--- config.mk ---
export PLATFORM = asap7
export DESIGN_NAME = axi_lite_mem_responder
export DESIGN_NICKNAME = d
export VERILOG_FILES = /design/src/rtl/axi_lite_mem_responder.sv
export SDC_FILE = /design/constraint.sdc
export NUM_CORES = 1
export LEC_CHECK = 0
export BUFFER_PORTS_ARGS = -buffer_cell BUFx2_ASAP7_75t_R
export CAP_MARGIN = 20
export CORE_ASPECT_RATIO = 0.9
export CORE_UTILIZATION = 43
export CORNER = TC
export DETAILED_ROUTE_END_ITERATION = 12
export PLACE_DENSITY = 0.62
export SYNTH_ARGS = -nofsm -noshare
export SYNTH_HDL_FRONTEND = slang
export SYNTH_SLANG_ARGS = --single-unit
--- constraint.sdc ---
# times in ps, capacitances in fF
create_clock -name clk -period 840 [get_ports clk]
set_clock_uncertainty 15 [all_clocks]
set_input_delay 42 -clock clk [delete_from_list [all_inputs] [get_ports clk]]
set_output_delay 42 -clock clk [all_outputs]
set_load 1 [all_outputs]
--- src/rtl/axi_lite_mem_responder.sv ---
// AXI-lite-style memory responder: DEPTH x 32-bit RAM with independent read and write FSMs.
// One transaction per channel in flight; all outputs are registered.
module axi_lite_mem_responder #(
  parameter int          DEPTH     = 32,
  parameter logic [31:0] BASE_ADDR = 32'h0000_0000,
  parameter int          READ_LAT  = 0,
  parameter logic [31:0] ERR_DATA  = 32'hDEAD_BEEF
) (
  input  logic        clk,
  input  logic        reset,
  input  logic        ARVALID,
  output logic        ARREADY,
  input  logic [31:0] ARADDR,
  output logic        RVALID,
  input  logic        RREADY,
  output logic [31:0] RDATA,
  input  logic        AWVALID,
  output logic        AWREADY,
  input  logic [31:0] AWADDR,
  input  logic        WVALID,
  output logic        WREADY,
  input  logic [31:0] WDATA,
  output logic        BVALID,
  input  logic        BREADY,
  output logic [15:0] rd_count,
  output logic [15:0] wr_count
);

  localparam int IDX_W = (DEPTH > 1) ? $clog2(DEPTH) : 1;
  localparam logic [3:0] LAT_LAST = (READ_LAT > 0) ? 4'(READ_LAT - 1) : 4'd0;

  typedef enum logic [1:0] {R_IDLE, R_WAIT, R_DATA} rd_state_t;
  typedef enum logic [1:0] {W_IDLE, W_DATA, W_RESP} wr_state_t;

  logic [31:0] mem [DEPTH];

  rd_state_t        rd_state, rd_state_n;
  logic [IDX_W-1:0] rd_idx, rd_idx_n;
  logic             rd_ok, rd_ok_n;
  logic [3:0]       lat_cnt, lat_cnt_n;
  logic             arready_n, rvalid_n;
  logic [31:0]      rdata_n;
  logic [15:0]      rd_count_n;

  wr_state_t        wr_state, wr_state_n;
  logic [IDX_W-1:0] wr_idx, wr_idx_n;
  logic             wr_ok, wr_ok_n;
  logic             awready_n, wready_n, bvalid_n;
  logic [15:0]      wr_count_n;
  logic             mem_we;

  logic [31:0] ar_word, aw_word;
  logic        ar_ok, aw_ok;

  // Word offset from BASE_ADDR; the unsigned subtract wraps below the base, hence the >= test.
  always_comb begin
    ar_word = (ARADDR - BASE_ADDR) >> 2;
    aw_word = (AWADDR - BASE_ADDR) >> 2;
    ar_ok   = (ARADDR >= BASE_ADDR) && (ar_word < 32'(DEPTH));
    aw_ok   = (AWADDR >= BASE_ADDR) && (aw_word < 32'(DEPTH));
  end

  always_ff @(posedge clk) begin
    if (reset) begin
      rd_state <= R_IDLE;
      rd_idx   <= '0;
      rd_ok    <= 1'b0;
      lat_cnt  <= 4'd0;
      ARREADY  <= 1'b0;
      RVALID   <= 1'b0;
      RDATA    <= 32'd0;
      rd_count <= 16'd0;
    end else begin
      rd_state <= rd_state_n;
      rd_idx   <= rd_idx_n;
      rd_ok    <= rd_ok_n;
      lat_cnt  <= lat_cnt_n;
      ARREADY  <= arready_n;
      RVALID   <= rvalid_n;
      RDATA    <= rdata_n;
      rd_count <= rd_count_n;
    end
  end

  // R_DATA spends its first cycle loading RDATA, so RVALID rises 1+READ_LAT cycles after AR.
  always_comb begin
    rd_state_n = rd_state;
    rd_idx_n   = rd_idx;
    rd_ok_n    = rd_ok;
    lat_cnt_n  = lat_cnt;
    arready_n  = ARREADY;
    rvalid_n   = RVALID;
    rdata_n    = RDATA;
    rd_count_n = rd_count;
    case (rd_state)
      R_IDLE: begin
        arready_n = 1'b1;
        if (ARVALID && ARREADY) begin
          rd_idx_n  = ar_word[IDX_W-1:0];
          rd_ok_n   = ar_ok;
          lat_cnt_n = LAT_LAST;
          arready_n = 1'b0;
          if (READ_LAT > 0) rd_state_n = R_WAIT;
          else              rd_state_n = R_DATA;
        end
      end
      R_WAIT: begin
        if (lat_cnt == 4'd0) rd_state_n = R_DATA;
        else                 lat_cnt_n  = lat_cnt - 4'd1;
      end
      R_DATA: begin
        if (!RVALID) begin
          rdata_n  = rd_ok ? mem[rd_idx] : ERR_DATA;
          rvalid_n = 1'b1;
        end else if (RREADY) begin
          rvalid_n   = 1'b0;
          arready_n  = 1'b1;
          rd_count_n = rd_count + 16'd1;
          rd_state_n = R_IDLE;
        end
      end
      default: rd_state_n = R_IDLE;
    endcase
  end

  always_ff @(posedge clk) begin
    if (reset) begin
      wr_state <= W_IDLE;
      wr_idx   <= '0;
      wr_ok    <= 1'b0;
      AWREADY  <= 1'b0;
      WREADY   <= 1'b0;
      BVALID   <= 1'b0;
      wr_count <= 16'd0;
    end else begin
      wr_state <= wr_state_n;
      wr_idx   <= wr_idx_n;
      wr_ok    <= wr_ok_n;
      AWREADY  <= awready_n;
      WREADY   <= wready_n;
      BVALID   <= bvalid_n;
      wr_count <= wr_count_n;
    end
  end

  always_comb begin
    wr_state_n = wr_state;
    wr_idx_n   = wr_idx;
    wr_ok_n    = wr_ok;
    awready_n  = AWREADY;
    wready_n   = WREADY;
    bvalid_n   = BVALID;
    wr_count_n = wr_count;
    mem_we     = 1'b0;
    case (wr_state)
      W_IDLE: begin
        awready_n = 1'b1;
        wready_n  = 1'b0;
        if (AWVALID && AWREADY) begin
          wr_idx_n   = aw_word[IDX_W-1:0];
          wr_ok_n    = aw_ok;
          awready_n  = 1'b0;
          wready_n   = 1'b1;
          wr_state_n = W_DATA;
        end
      end
      W_DATA: begin
        if (WVALID && WREADY) begin
          mem_we     = wr_ok;
          wready_n   = 1'b0;
          bvalid_n   = 1'b1;
          wr_state_n = W_RESP;
        end
      end
      W_RESP: begin
        if (BVALID && BREADY) begin
          bvalid_n   = 1'b0;
          awready_n  = 1'b1;
          wr_count_n = wr_count + 16'd1;
          wr_state_n = W_IDLE;
        end
      end
      default: wr_state_n = W_IDLE;
    endcase
  end

  // Gated by reset so an aborted write never lands; the array itself is never cleared.
  always_ff @(posedge clk) begin
    if (mem_we && !reset) mem[wr_idx] <= WDATA;
  end

endmodule

==> results of run 1 <==
[where the power goes]
| group | total, mW | leakage [nW] | internal, mW | switching, mW |
|---|---|---|---|---|
| Combinational | 0.367 | 414 | 0.187 | 0.180 |
| Sequential | 1.67 | 244 | 1.62 | 0.0450 |
| Clock | 1.35 | 48.6 | 0.792 | 0.555 |
| Total | 3.38 | 707 | 2.60 | 0.779 |
[state kept, by name, summed over array words and instances (netlist names), 2 cells and up, named ones only]
| signal | flops |
|---|---|
| wr_count | 16 |
| rd_idx | 5 |
| rd_count | 16 |
| RDATA | 32 |
| mem | 1024 |
| wr_state | 2 |
| wr_idx | 5 |
[cells by family (layout without fill, tap and decap cells)]
logic type	after synthesis	after routing	synth area share (%)
AO/OA/AOI/OAI	1917	1917	26.3
XOR/XNOR	12	12	0.268
buffers and inverters	708	634	6.54
flip-flops	1113	1113	44.9
AND/OR/NAND/NOR	1796	1796	22.0
[worst paths after layout]
kind,start,endpoint,slack (ps),cells past startpoint
worst max-delay path,wr_state[1],mem[19][23],313,7
worst min-delay path,WDATA[31],mem[6][31],10,3
worst max register to register,wr_state[1],mem[19][23],313,7
worst min register to register,mem[3][23],mem[3][23],50,2
[cell usage after synthesis (25+ instances only)]
| cell | instances |
|---|---|
| AO21x1 | 1192 |
| OAI21x1 | 33 |
| AOI211x1 | 25 |
| OR2x2 | 65 |
| DFFHQNx1 | 1113 |
| AO22x1 | 114 |
| OR3x1 | 70 |
| OA21x2 | 285 |
| NOR2x1 | 774 |
| NAND2x1 | 392 |
| OR4x1 | 44 |
| BUFx3 | 40 |
| INVx1 | 188 |
| BUFx2 | 470 |
| AND2x2 | 391 |
| AND3x1 | 26 |
| AO221x1 | 57 |
| OA211x2 | 179 |
[cell usage in the layout (no fill, tap or decap), drive strengths merged, types with 33 or more instances in the layout]
cell and instances:
AO21 1192, DFFHQN 1113, NOR2 789, BUF 440, NAND2 392, AND2 392
OA21 285, INV 192, OA211 179, AO22 114, OR3 70, OR2 65
AO221 57, OR4 44, OAI21 33
[layer usage]
layer | GRT usage [%] | routed length [microns] | vias up
M7 | 0 | 0 | -
M6 | 0 | 0 | 0
M5 | 1.11 | 207 | 0
M4 | 1.64 | 1440 | 163
M3 | 20.6 | 7700 | 2357
M2 | 28.9 | 7740 | 27300
M1 | - | - | 18400
[timing repair]
action,CTS,global route
hold endpoints to repair,1055,0
endpoints found under the setup margin,0,0
hold buffers,95,0
[cell type report]
cell class	instances	area, sq um	share of cell area [%]
inverter	189	8.43	1.12
tap	358	10.4	1.38
clock buffer	102	30.4	4.03
sequential	1113	325	43.1
timing repair buffer	338	28.0	3.71
clock inverter	5	1.04	0.137
multi-input combinational	3725	351	46.6
[critical path, stage by stage, from the launching register on]
cell and delay, ps:
DFFHQNx1 69, INVx1 26, OR5x1 57, OR4x1 62, OR4x1 104, BUFx3 71, NAND2x1 32, OA21x2 26
==> qor.csv, run 1 <==
stage,metric,value,unit
cts,cts_setup_buffers,0,
placed_design,hpwl,9.37,mm
placed_design,port_buffers,167,
detailed_routing,wl,17.1,mm
floorplanning,initial_core_util,43.4,%
sta,maxSlewViolCount,6,
global_routing,grt_pass1_wl,24.8,mm
floorplanning,die_h,40.9,microns
detailed_routing,drc_errors,0,
sta,rsz0062_at_grt,no,
sta,fmaxAchievable,1900,MHz
layout,drive_gt1_share,25.6,%
floorplanning,ios,172,
cts,cts_resized,0,
sta,fin_setup_tns,0,ps
synthesis,synth_top_area_share,44.9,%
synthesis,ys_ff_latch,1113,
sta,worst_pin_slew,321,ps
cts,cts_root_buffer,BUFx16f,
cts,cts_tree,done,
sta,setup_viol,0,
power,powerDensity,4490,mW/mm^2
floorplanning,coreArea,0.00167,sq mm
global_routing,grt_pass1_vias,41200,
worst_setup_path,crit_type,flip-flop to flip-flop,
layout,fin_area,754,sq um
status,run_status,"finished, violations left",
sta,holdWs,10.2,ps
synthesis,yosysTopAreaCell,DFFHQNx1,
detailed_routing,dr.first_iter.drc_count,1199,
global_routing,overflow,0,
cts,clk_latency,100,ps
cts,h-tree-depth,2,
job,max-cap-violations,0,
synthesis,yosys.cell_types.count,34,
placed_design,gp_congestion,0.550,
cts,clockBufferDepth,3,
sta,report.final.hold_viol_count,0,
power,ir_worst_vdd,2.57,mV
sta,final.period_utilization,62.7,%
synthesis,yosysSeqAreaShare,44.9,%
layout,area_growth,4.30,%
layout,fill_cells,7951,
floorplanning,die_w,45.2,microns
layout,antennaDiodeCount,0,
layout,final_util,45.3,%
worst_setup_path,worst_ep_required_time,906,ps
worst_setup_path,critPathArrivalTime,593,ps
global_routing,grt_util_all_layers,10.7,%
min_path,hold_path.class,input pin to flip-flop,
synthesis,synth_flop_cell,DFFHQNx1,
synthesis,netlist_area,723,sq um
synthesis,synth_nets,5649,
placed_design,post-place-cells,5628,
worst_setup_path,crit_path_max_fanout,32,
sta,slew-limit-headroom,-0.190,%
synthesis,synthArstFlopShare,0,%
layout,num-nets-final,5528,
detailed_routing,vias,48200,
placed_design,dpl_worst_slack,328,ps
worst_setup_path,setup.worst_path.start_class,flip-flop,
detailed_routing,wl_per_cell,2.93,microns
power,finalPower,3.38,mW
floorplanning,die-area,0.00185,sq mm
cts,cts_made_buffers,58,
worst_setup_path,end_kind,flip-flop,
cts,path_clk_slew,19,ps
detailed_routing,viasPerCell,8.27,
detailed_routing,drtAntennaViolNets,0,
sta,finalCriticalPeriod,527,ps
synthesis,avgSynthCellArea,0.130,sq um
status,violations,max-slew violations,
power,leakagePower,707,nW
synthesis,ys_top_cells_by_area,"DFFHQNx1 45%, AO21x1 14%, NOR2x1 9.4%",
placed_design,dpl_cell_area,716,sq um
layout,final_cells,5830,
detailed_routing,drt-pass1-iter-count,4,
synthesis,syn_inst,5546,
global_routing,grt_max_degree,160,
cts,cts.sinks,1113,
floorplanning,rows,143,
synthesis,ys.warnings.count,1,
sta,setup_slack,313,ps
No activity file was read; power rests on OpenSTA's default activity.
==> run 2: changes to the inputs <==
--- a/config.mk
+++ b/config.mk
@@ -11,7 +11,7 @@
 export CORE_UTILIZATION = 43
 export CORNER = TC
 export DETAILED_ROUTE_END_ITERATION = 12
-export PLACE_DENSITY = 0.62
+export PLACE_DENSITY = 0.64
 export SYNTH_ARGS = -nofsm -noshare
 export SYNTH_HDL_FRONTEND = slang
 export SYNTH_SLANG_ARGS = --single-unit
==> constraint.sdc (replaced) <==
# times in ps, capacitances in fF
create_clock -name clk -period 480 [get_ports clk]
set_clock_uncertainty 15 [all_clocks]
set_input_delay 24 -clock clk [delete_from_list [all_inputs] [get_ports clk]]
set_output_delay 24 -clock clk [all_outputs]
set_load 1 [all_outputs]
==> qor.csv, run 2 (synthesis results as in run 1) <==
stage,metric,value,unit
status,run_status,"finished, final reports clean",
detailed_routing,drt-pass1-iter-count,6,
sta,finalCriticalPeriod,444,ps
worst_setup_path,setup.worst_path.start_class,flip-flop,
global_routing,grt_max_degree,101,
placed_design,port_buffers,167,
detailed_routing,vias,49300,
worst_setup_path,crit_chain,INVx1 > OR5x1 > OR4x1 > OR4x1 > BUFx3 > NAND2x1 > OA21x2 > BUFx2,
floorplanning,die-area,0.00185,sq mm
placed_design,hpwl,10.1,mm
layout,area_growth,6.31,%
cts,clockBufferDepth,3,
placed_design,post-place-cells,5703,
layout,top_register,mem,
cts,cts_setup_buffers,0,
global_routing,grt_pass1_wl,25.5,mm
worst_setup_path,crit_type,flip-flop to flip-flop,
detailed_routing,wl,17.5,mm
sta,setup_viol,0,
global_routing,grt_util_all_layers,11.0,%
layout,num-nets-final,5675,
min_path,hp-start,WDATA[27],
global_routing,grt_pass1_vias,42400,
cts,cts_resized,0,
layout,reg_top3,"mem x1024, RDATA x32",
detailed_routing,drtAntennaViolNets,0,
worst_setup_path,worst_ep_required_time,547,ps
layout,final_common_cell,AO21x1,
detailed_routing,viasPerCell,8.24,
cts,cts_root_buffer,BUFx16f,
layout,antennaDiodeCount,0,
worst_setup_path,cp_top_family,simple AND/OR/NAND/NOR gates,
sta,fin_setup_tns,0,ps
sta,worst_pin_slew,224,ps
cts,cts.sinks,1113,
placed_design,gp_congestion,0.559,
sta,maxSlewViolCount,0,
floorplanning,coreArea,0.00167,sq mm
sta,final.period_utilization,92.4,%
power,powerDensity,7760,mW/mm^2
cts,cts_made_buffers,58,
cts,clk_latency,103,ps
floorplanning,rows,143,
layout,final_cells,5977,
worst_setup_path,cpPeakStageDelay,68,ps
worst_setup_path,slowest_stage,DFFHQNx1,
sta,slew-limit-headroom,30.0,%
cts,cts_tree,done,
sta,fmaxAchievable,2250,MHz
power,finalPower,5.96,mW
worst_setup_path,cp_common_cell,OR4x1,
power,leakagePower,734,nW
worst_setup_path,rr_startpoint,wr_state[1],
floorplanning,ios,172,
global_routing,overflow,0,
layout,most-common-layout-cells,"1192 x AO21x1, 1110 x DFFHQNx1, 774 x NOR2x1, 392 x NAND2x1, 391 x AND2x2",
sta,report.final.hold_viol_count,0,
job,max-cap-violations,0,
cts,hold_buffers,167,
cts,path_clk_slew,18,ps
worst_setup_path,end_kind,flip-flop,
cts,h-tree-depth,2,
sta,holdWs,10.0,ps
power,ir_worst_vdd,5.40,mV
detailed_routing,dr.first_iter.drc_count,1159,
layout,fill_cells,7938,
sta,rsz0062_at_grt,no,
layout,largest_register_ffs,1024,
floorplanning,initial_core_util,43.4,%
floorplanning,die_w,45.2,microns
detailed_routing,drc_errors,0,
worst_setup_path,critPathArrivalTime,511,ps
floorplanning,die_h,40.9,microns
worst_setup_path,crit_path_max_fanout,20,
worst_setup_path,crit_buf_inv,3,
min_path,hold_path.class,input pin to flip-flop,
worst_setup_path,cp-startpoint,wr_state[1],
detailed_routing,wl_per_cell,2.93,microns
layout,drive_gt1_share,27.5,%
run 2: where the power goes:
| part | total [mW] | switching (mW) | leakage [nW] | internal (mW) |
|---|---|---|---|---|
| clock | 2.38 | 0.995 | 49.4 | 1.39 |
| sequential | 2.92 | 0.0800 | 244 | 2.84 |
| combinational | 0.661 | 0.320 | 441 | 0.341 |
run 2: layout make-up:
cell class	count	area (sq um)	area share (%)
inverters	189	8.43	1.10
clock buffers	90	29.7	3.86
repair buffers	485	41.8	5.44
well taps	358	10.4	1.36
clock inverters	17	2.45	0.319
multi-input cells	3725	351	45.7
flip-flops and latches	1113	325	42.2
run 2: worst min-delay path, cell delays in order:
cell and delay [ps]:
BUFx2 15, BUFx2 17, BUFx2 43, AO21x1 36
run 2: per-stage QoR:
stage	instance area [sq um]	worst slack (ps)	utilization [%]
after floorplan	723	121	-
after global placement	724	65.7	43.5
after detailed placement	724	58.8	43.5
after CTS	768	44.7	46.1
after global routing	768	23.2	46.1
final	768	36.4	46.1
run 2: per-layer routing:
layer	wire length, microns	global-route usage [%]	vias to the layer above
M1	-	-	18600
M3	8110	21.7	2641
M6	0	0	0
M5	206	1.18	0
M4	1700	2.16	164
M7	0	0	-
M2	7530	28.6	27800
run 2: path summary, 6_finish.rpt:
path	end	slack [ps]	depth (start not counted)
setup / recovery	mem[3][31]	36	8
hold / removal	mem[8][27]	10	4
setup reg to reg	mem[3][31]	36	8
hold reg to reg	mem[3][2]	50	2
==> run 3: changes to the inputs <==
--- a/config.mk
+++ b/config.mk
@@ -5,7 +5,7 @@
 export SDC_FILE = /design/constraint.sdc
 export NUM_CORES = 1
 export LEC_CHECK = 0
-export BUFFER_PORTS_ARGS = -buffer_cell BUFx2_ASAP7_75t_R
+export BUFFER_PORTS_ARGS = -buffer_cell BUFx4_ASAP7_75t_R
 export CAP_MARGIN = 20
 export CORE_ASPECT_RATIO = 0.9
 export CORE_UTILIZATION = 43
==> qor.csv, run 3 (synthesis results as in run 1) <==
stage,metric,value,unit
global_routing,grt_max_degree,118,
sta,maxSlewViolCount,0,
sta,setup_slack,23.3,ps
floorplanning,coreArea,0.00167,sq mm
cts,cts.sinks,1113,
worst_setup_path,crit_buf_inv,2,
worst_setup_path,crit_path_max_fanout,32,
cts,path_clk_slew,18,ps
status,run_status,"finished, final reports clean",
worst_setup_path,setup.worst_path.start_class,flip-flop,
floorplanning,initial_core_util,43.4,%
worst_setup_path,end_kind,flip-flop,
global_routing,grt_util_all_layers,10.9,%
detailed_routing,m3_length,7.92,mm
worst_setup_path,slowest_stage,DFFHQNx1,
sta,fin_setup_tns,0,ps
floorplanning,die-area,0.00185,sq mm
sta,rsz0062_at_grt,no,
detailed_routing,drtAntennaViolNets,0,
worst_setup_path,worst-path-stages,7,
worst_setup_path,worst_r2r_path_depth,7,
layout,antennaDiodeCount,0,
cts,cts_tree,done,
min_path,whs_path_depth,4,
sta,worst_pin_slew,229,ps
global_routing,grt_pass1_wl,25.4,mm
worst_setup_path,crit_chain,INVx1 > OR5x1 > OR4x1 > OR2x2 > BUFx3 > NAND2x1 > OA21x2,
power,finalPower,6.12,mW
sta,fmaxAchievable,2190,MHz
layout,final_common_cell,AO21x1,
floorplanning,die_w,45.2,microns
cts,h-tree-depth,2,
cts,clockBufferDepth,3,
detailed_routing,wl,17.4,mm
layout,num-nets-final,5659,
layout,fill_cells,8023,
worst_setup_path,worst_ep_required_time,542,ps
detailed_routing,routed-wl-m4,1.67,mm
placed_design,dpl_cell_area,731,sq um
worst_setup_path,critPathArrivalTime,519,ps
sta,final.period_utilization,95.2,%
detailed_routing,dr.first_iter.drc_count,1189,
worst_setup_path,crit_type,flip-flop to flip-flop,
cts,cts_root_buffer,BUFx16f,
placed_design,dpl_worst_slack,35.9,ps
floorplanning,rows,143,
cts,cts_made_buffers,59,
worst_setup_path,cp_top_family,simple AND/OR/NAND/NOR gates,
job,max-cap-violations,0,
power,powerDensity,7890,mW/mm^2
global_routing,grt_pass1_vias,42000,
detailed_routing,drt-pass1-iter-count,4,
sta,finalCriticalPeriod,457,ps
placed_design,hpwl,10.3,mm
floorplanning,die_h,40.9,microns
layout,top_register,mem,
placed_design,port_buffers,167,
layout,reg_top3,"mem x1024, RDATA x32",
sta,slew-limit-headroom,28.5,%
sta,setup_viol,0,
layout,area_growth,7.33,%
min_path,hold_path.class,input pin to flip-flop,
power,leakagePower,752,nW
detailed_routing,wl_per_cell,2.92,microns
detailed_routing,viasPerCell,8.22,
cts,cts_setup_buffers,0,
layout,most-common-layout-cells,"1192 x AO21x1, 1110 x DFFHQNx1, 774 x NOR2x1, 392 x NAND2x1, 391 x AND2x2",
sta,report.final.hold_viol_count,0,
layout,largest_register_ffs,1024,
global_routing,overflow,0,
detailed_routing,m2_length,7.63,mm
detailed_routing,vias,49000,
layout,drive_gt1_share,27.3,%
layout,fin_area,776,sq um
cts,clk_latency,99,ps
worst_setup_path,cpPeakStageDelay,69,ps
power,ir_worst_vdd,4.72,mV
placed_design,gp_congestion,0.559,
detailed_routing,drc_errors,0,
floorplanning,ios,172,
==> run 3: cell count changes in the layout (fill, tap and decap cells not counted), moves of 2 or more <==
cell and change:
BUFx6f +5, BUFx10 +3, BUFx3 +14, BUFx4f +7, BUFx2 -213, CKINVDCx6p67 +2
BUFx4 +167, BUFx24 +6
==> run 3: per-stage QoR <==
| step | cells | hold WS (ps) | utilization, % |
|---|---|---|---|
| CTS | 5964 | 0.0103 | 46.6 |
| global placement | 5721 | 50.1 | 43.9 |
| global route | 5964 | 6.37 | 46.6 |
| detailed placement | 5721 | 49.6 | 43.9 |
| finish | 5964 | 7.01 | 46.6 |
| floorplan | 5546 | 17.2 | - |
==> run 3: area by class of cell <==
type / instances / area, sq um / area share (%)
clock buffers: 96 / 32.6 / 4.21
clock inverters: 15 / 2.36 / 0.304
inverters: 189 / 8.41 / 1.08
multi-input cells: 3725 / 351 / 45.2
flip-flops and latches: 1113 / 325 / 41.8
well taps: 358 / 10.4 / 1.35
repair buffers: 468 / 46.3 / 5.97
==> run 3: power breakdown <==
group          leakage (nW)  switching [mW]  internal [mW]  total, mW
combinational           454           0.320          0.354      0.674
clock                  54.1            1.01           1.52       2.53
sequential              244          0.0803           2.84       2.92
==> run 3: path summary, 6_finish.rpt <==
path,startpoint,endpoint,slack [ps]
hold / removal,reset,rd_count[8],7
setup reg to reg,wr_state[1],mem[15][20],23
hold reg to reg,mem[3][11],mem[3][11],50
setup / recovery,wr_state[1],mem[15][20],23
==> run 3: metal layers <==
metal / vias to the layer above / track usage [%] / share of wire, %
M1: 18600 / - / -
M4: 157 / 2.17 / 9.6
M6: 0 / 0 / 0
M5: 0 / 1.12 / 1.2
M7: - / 0 / 0
M2: 27600 / 29.0 / 44
M3: 2647 / 21.1 / 45
==> run 3: repair_timing <==
item                                     CTS  global route
endpoints found under the hold margin   1060             0
resized for setup                          0             0
endpoints found under the setup margin     0             0
hold buffers                             132             0
==> run 3: worst register-to-register path, stage delays in order, from the launching register on <==
cell and delay, ps:
DFFHQNx1 69, INVx1 27, OR5x1 59, OR4x1 66, OR2x2 42, BUFx3 49, NAND2x1 85, OA21x2 27
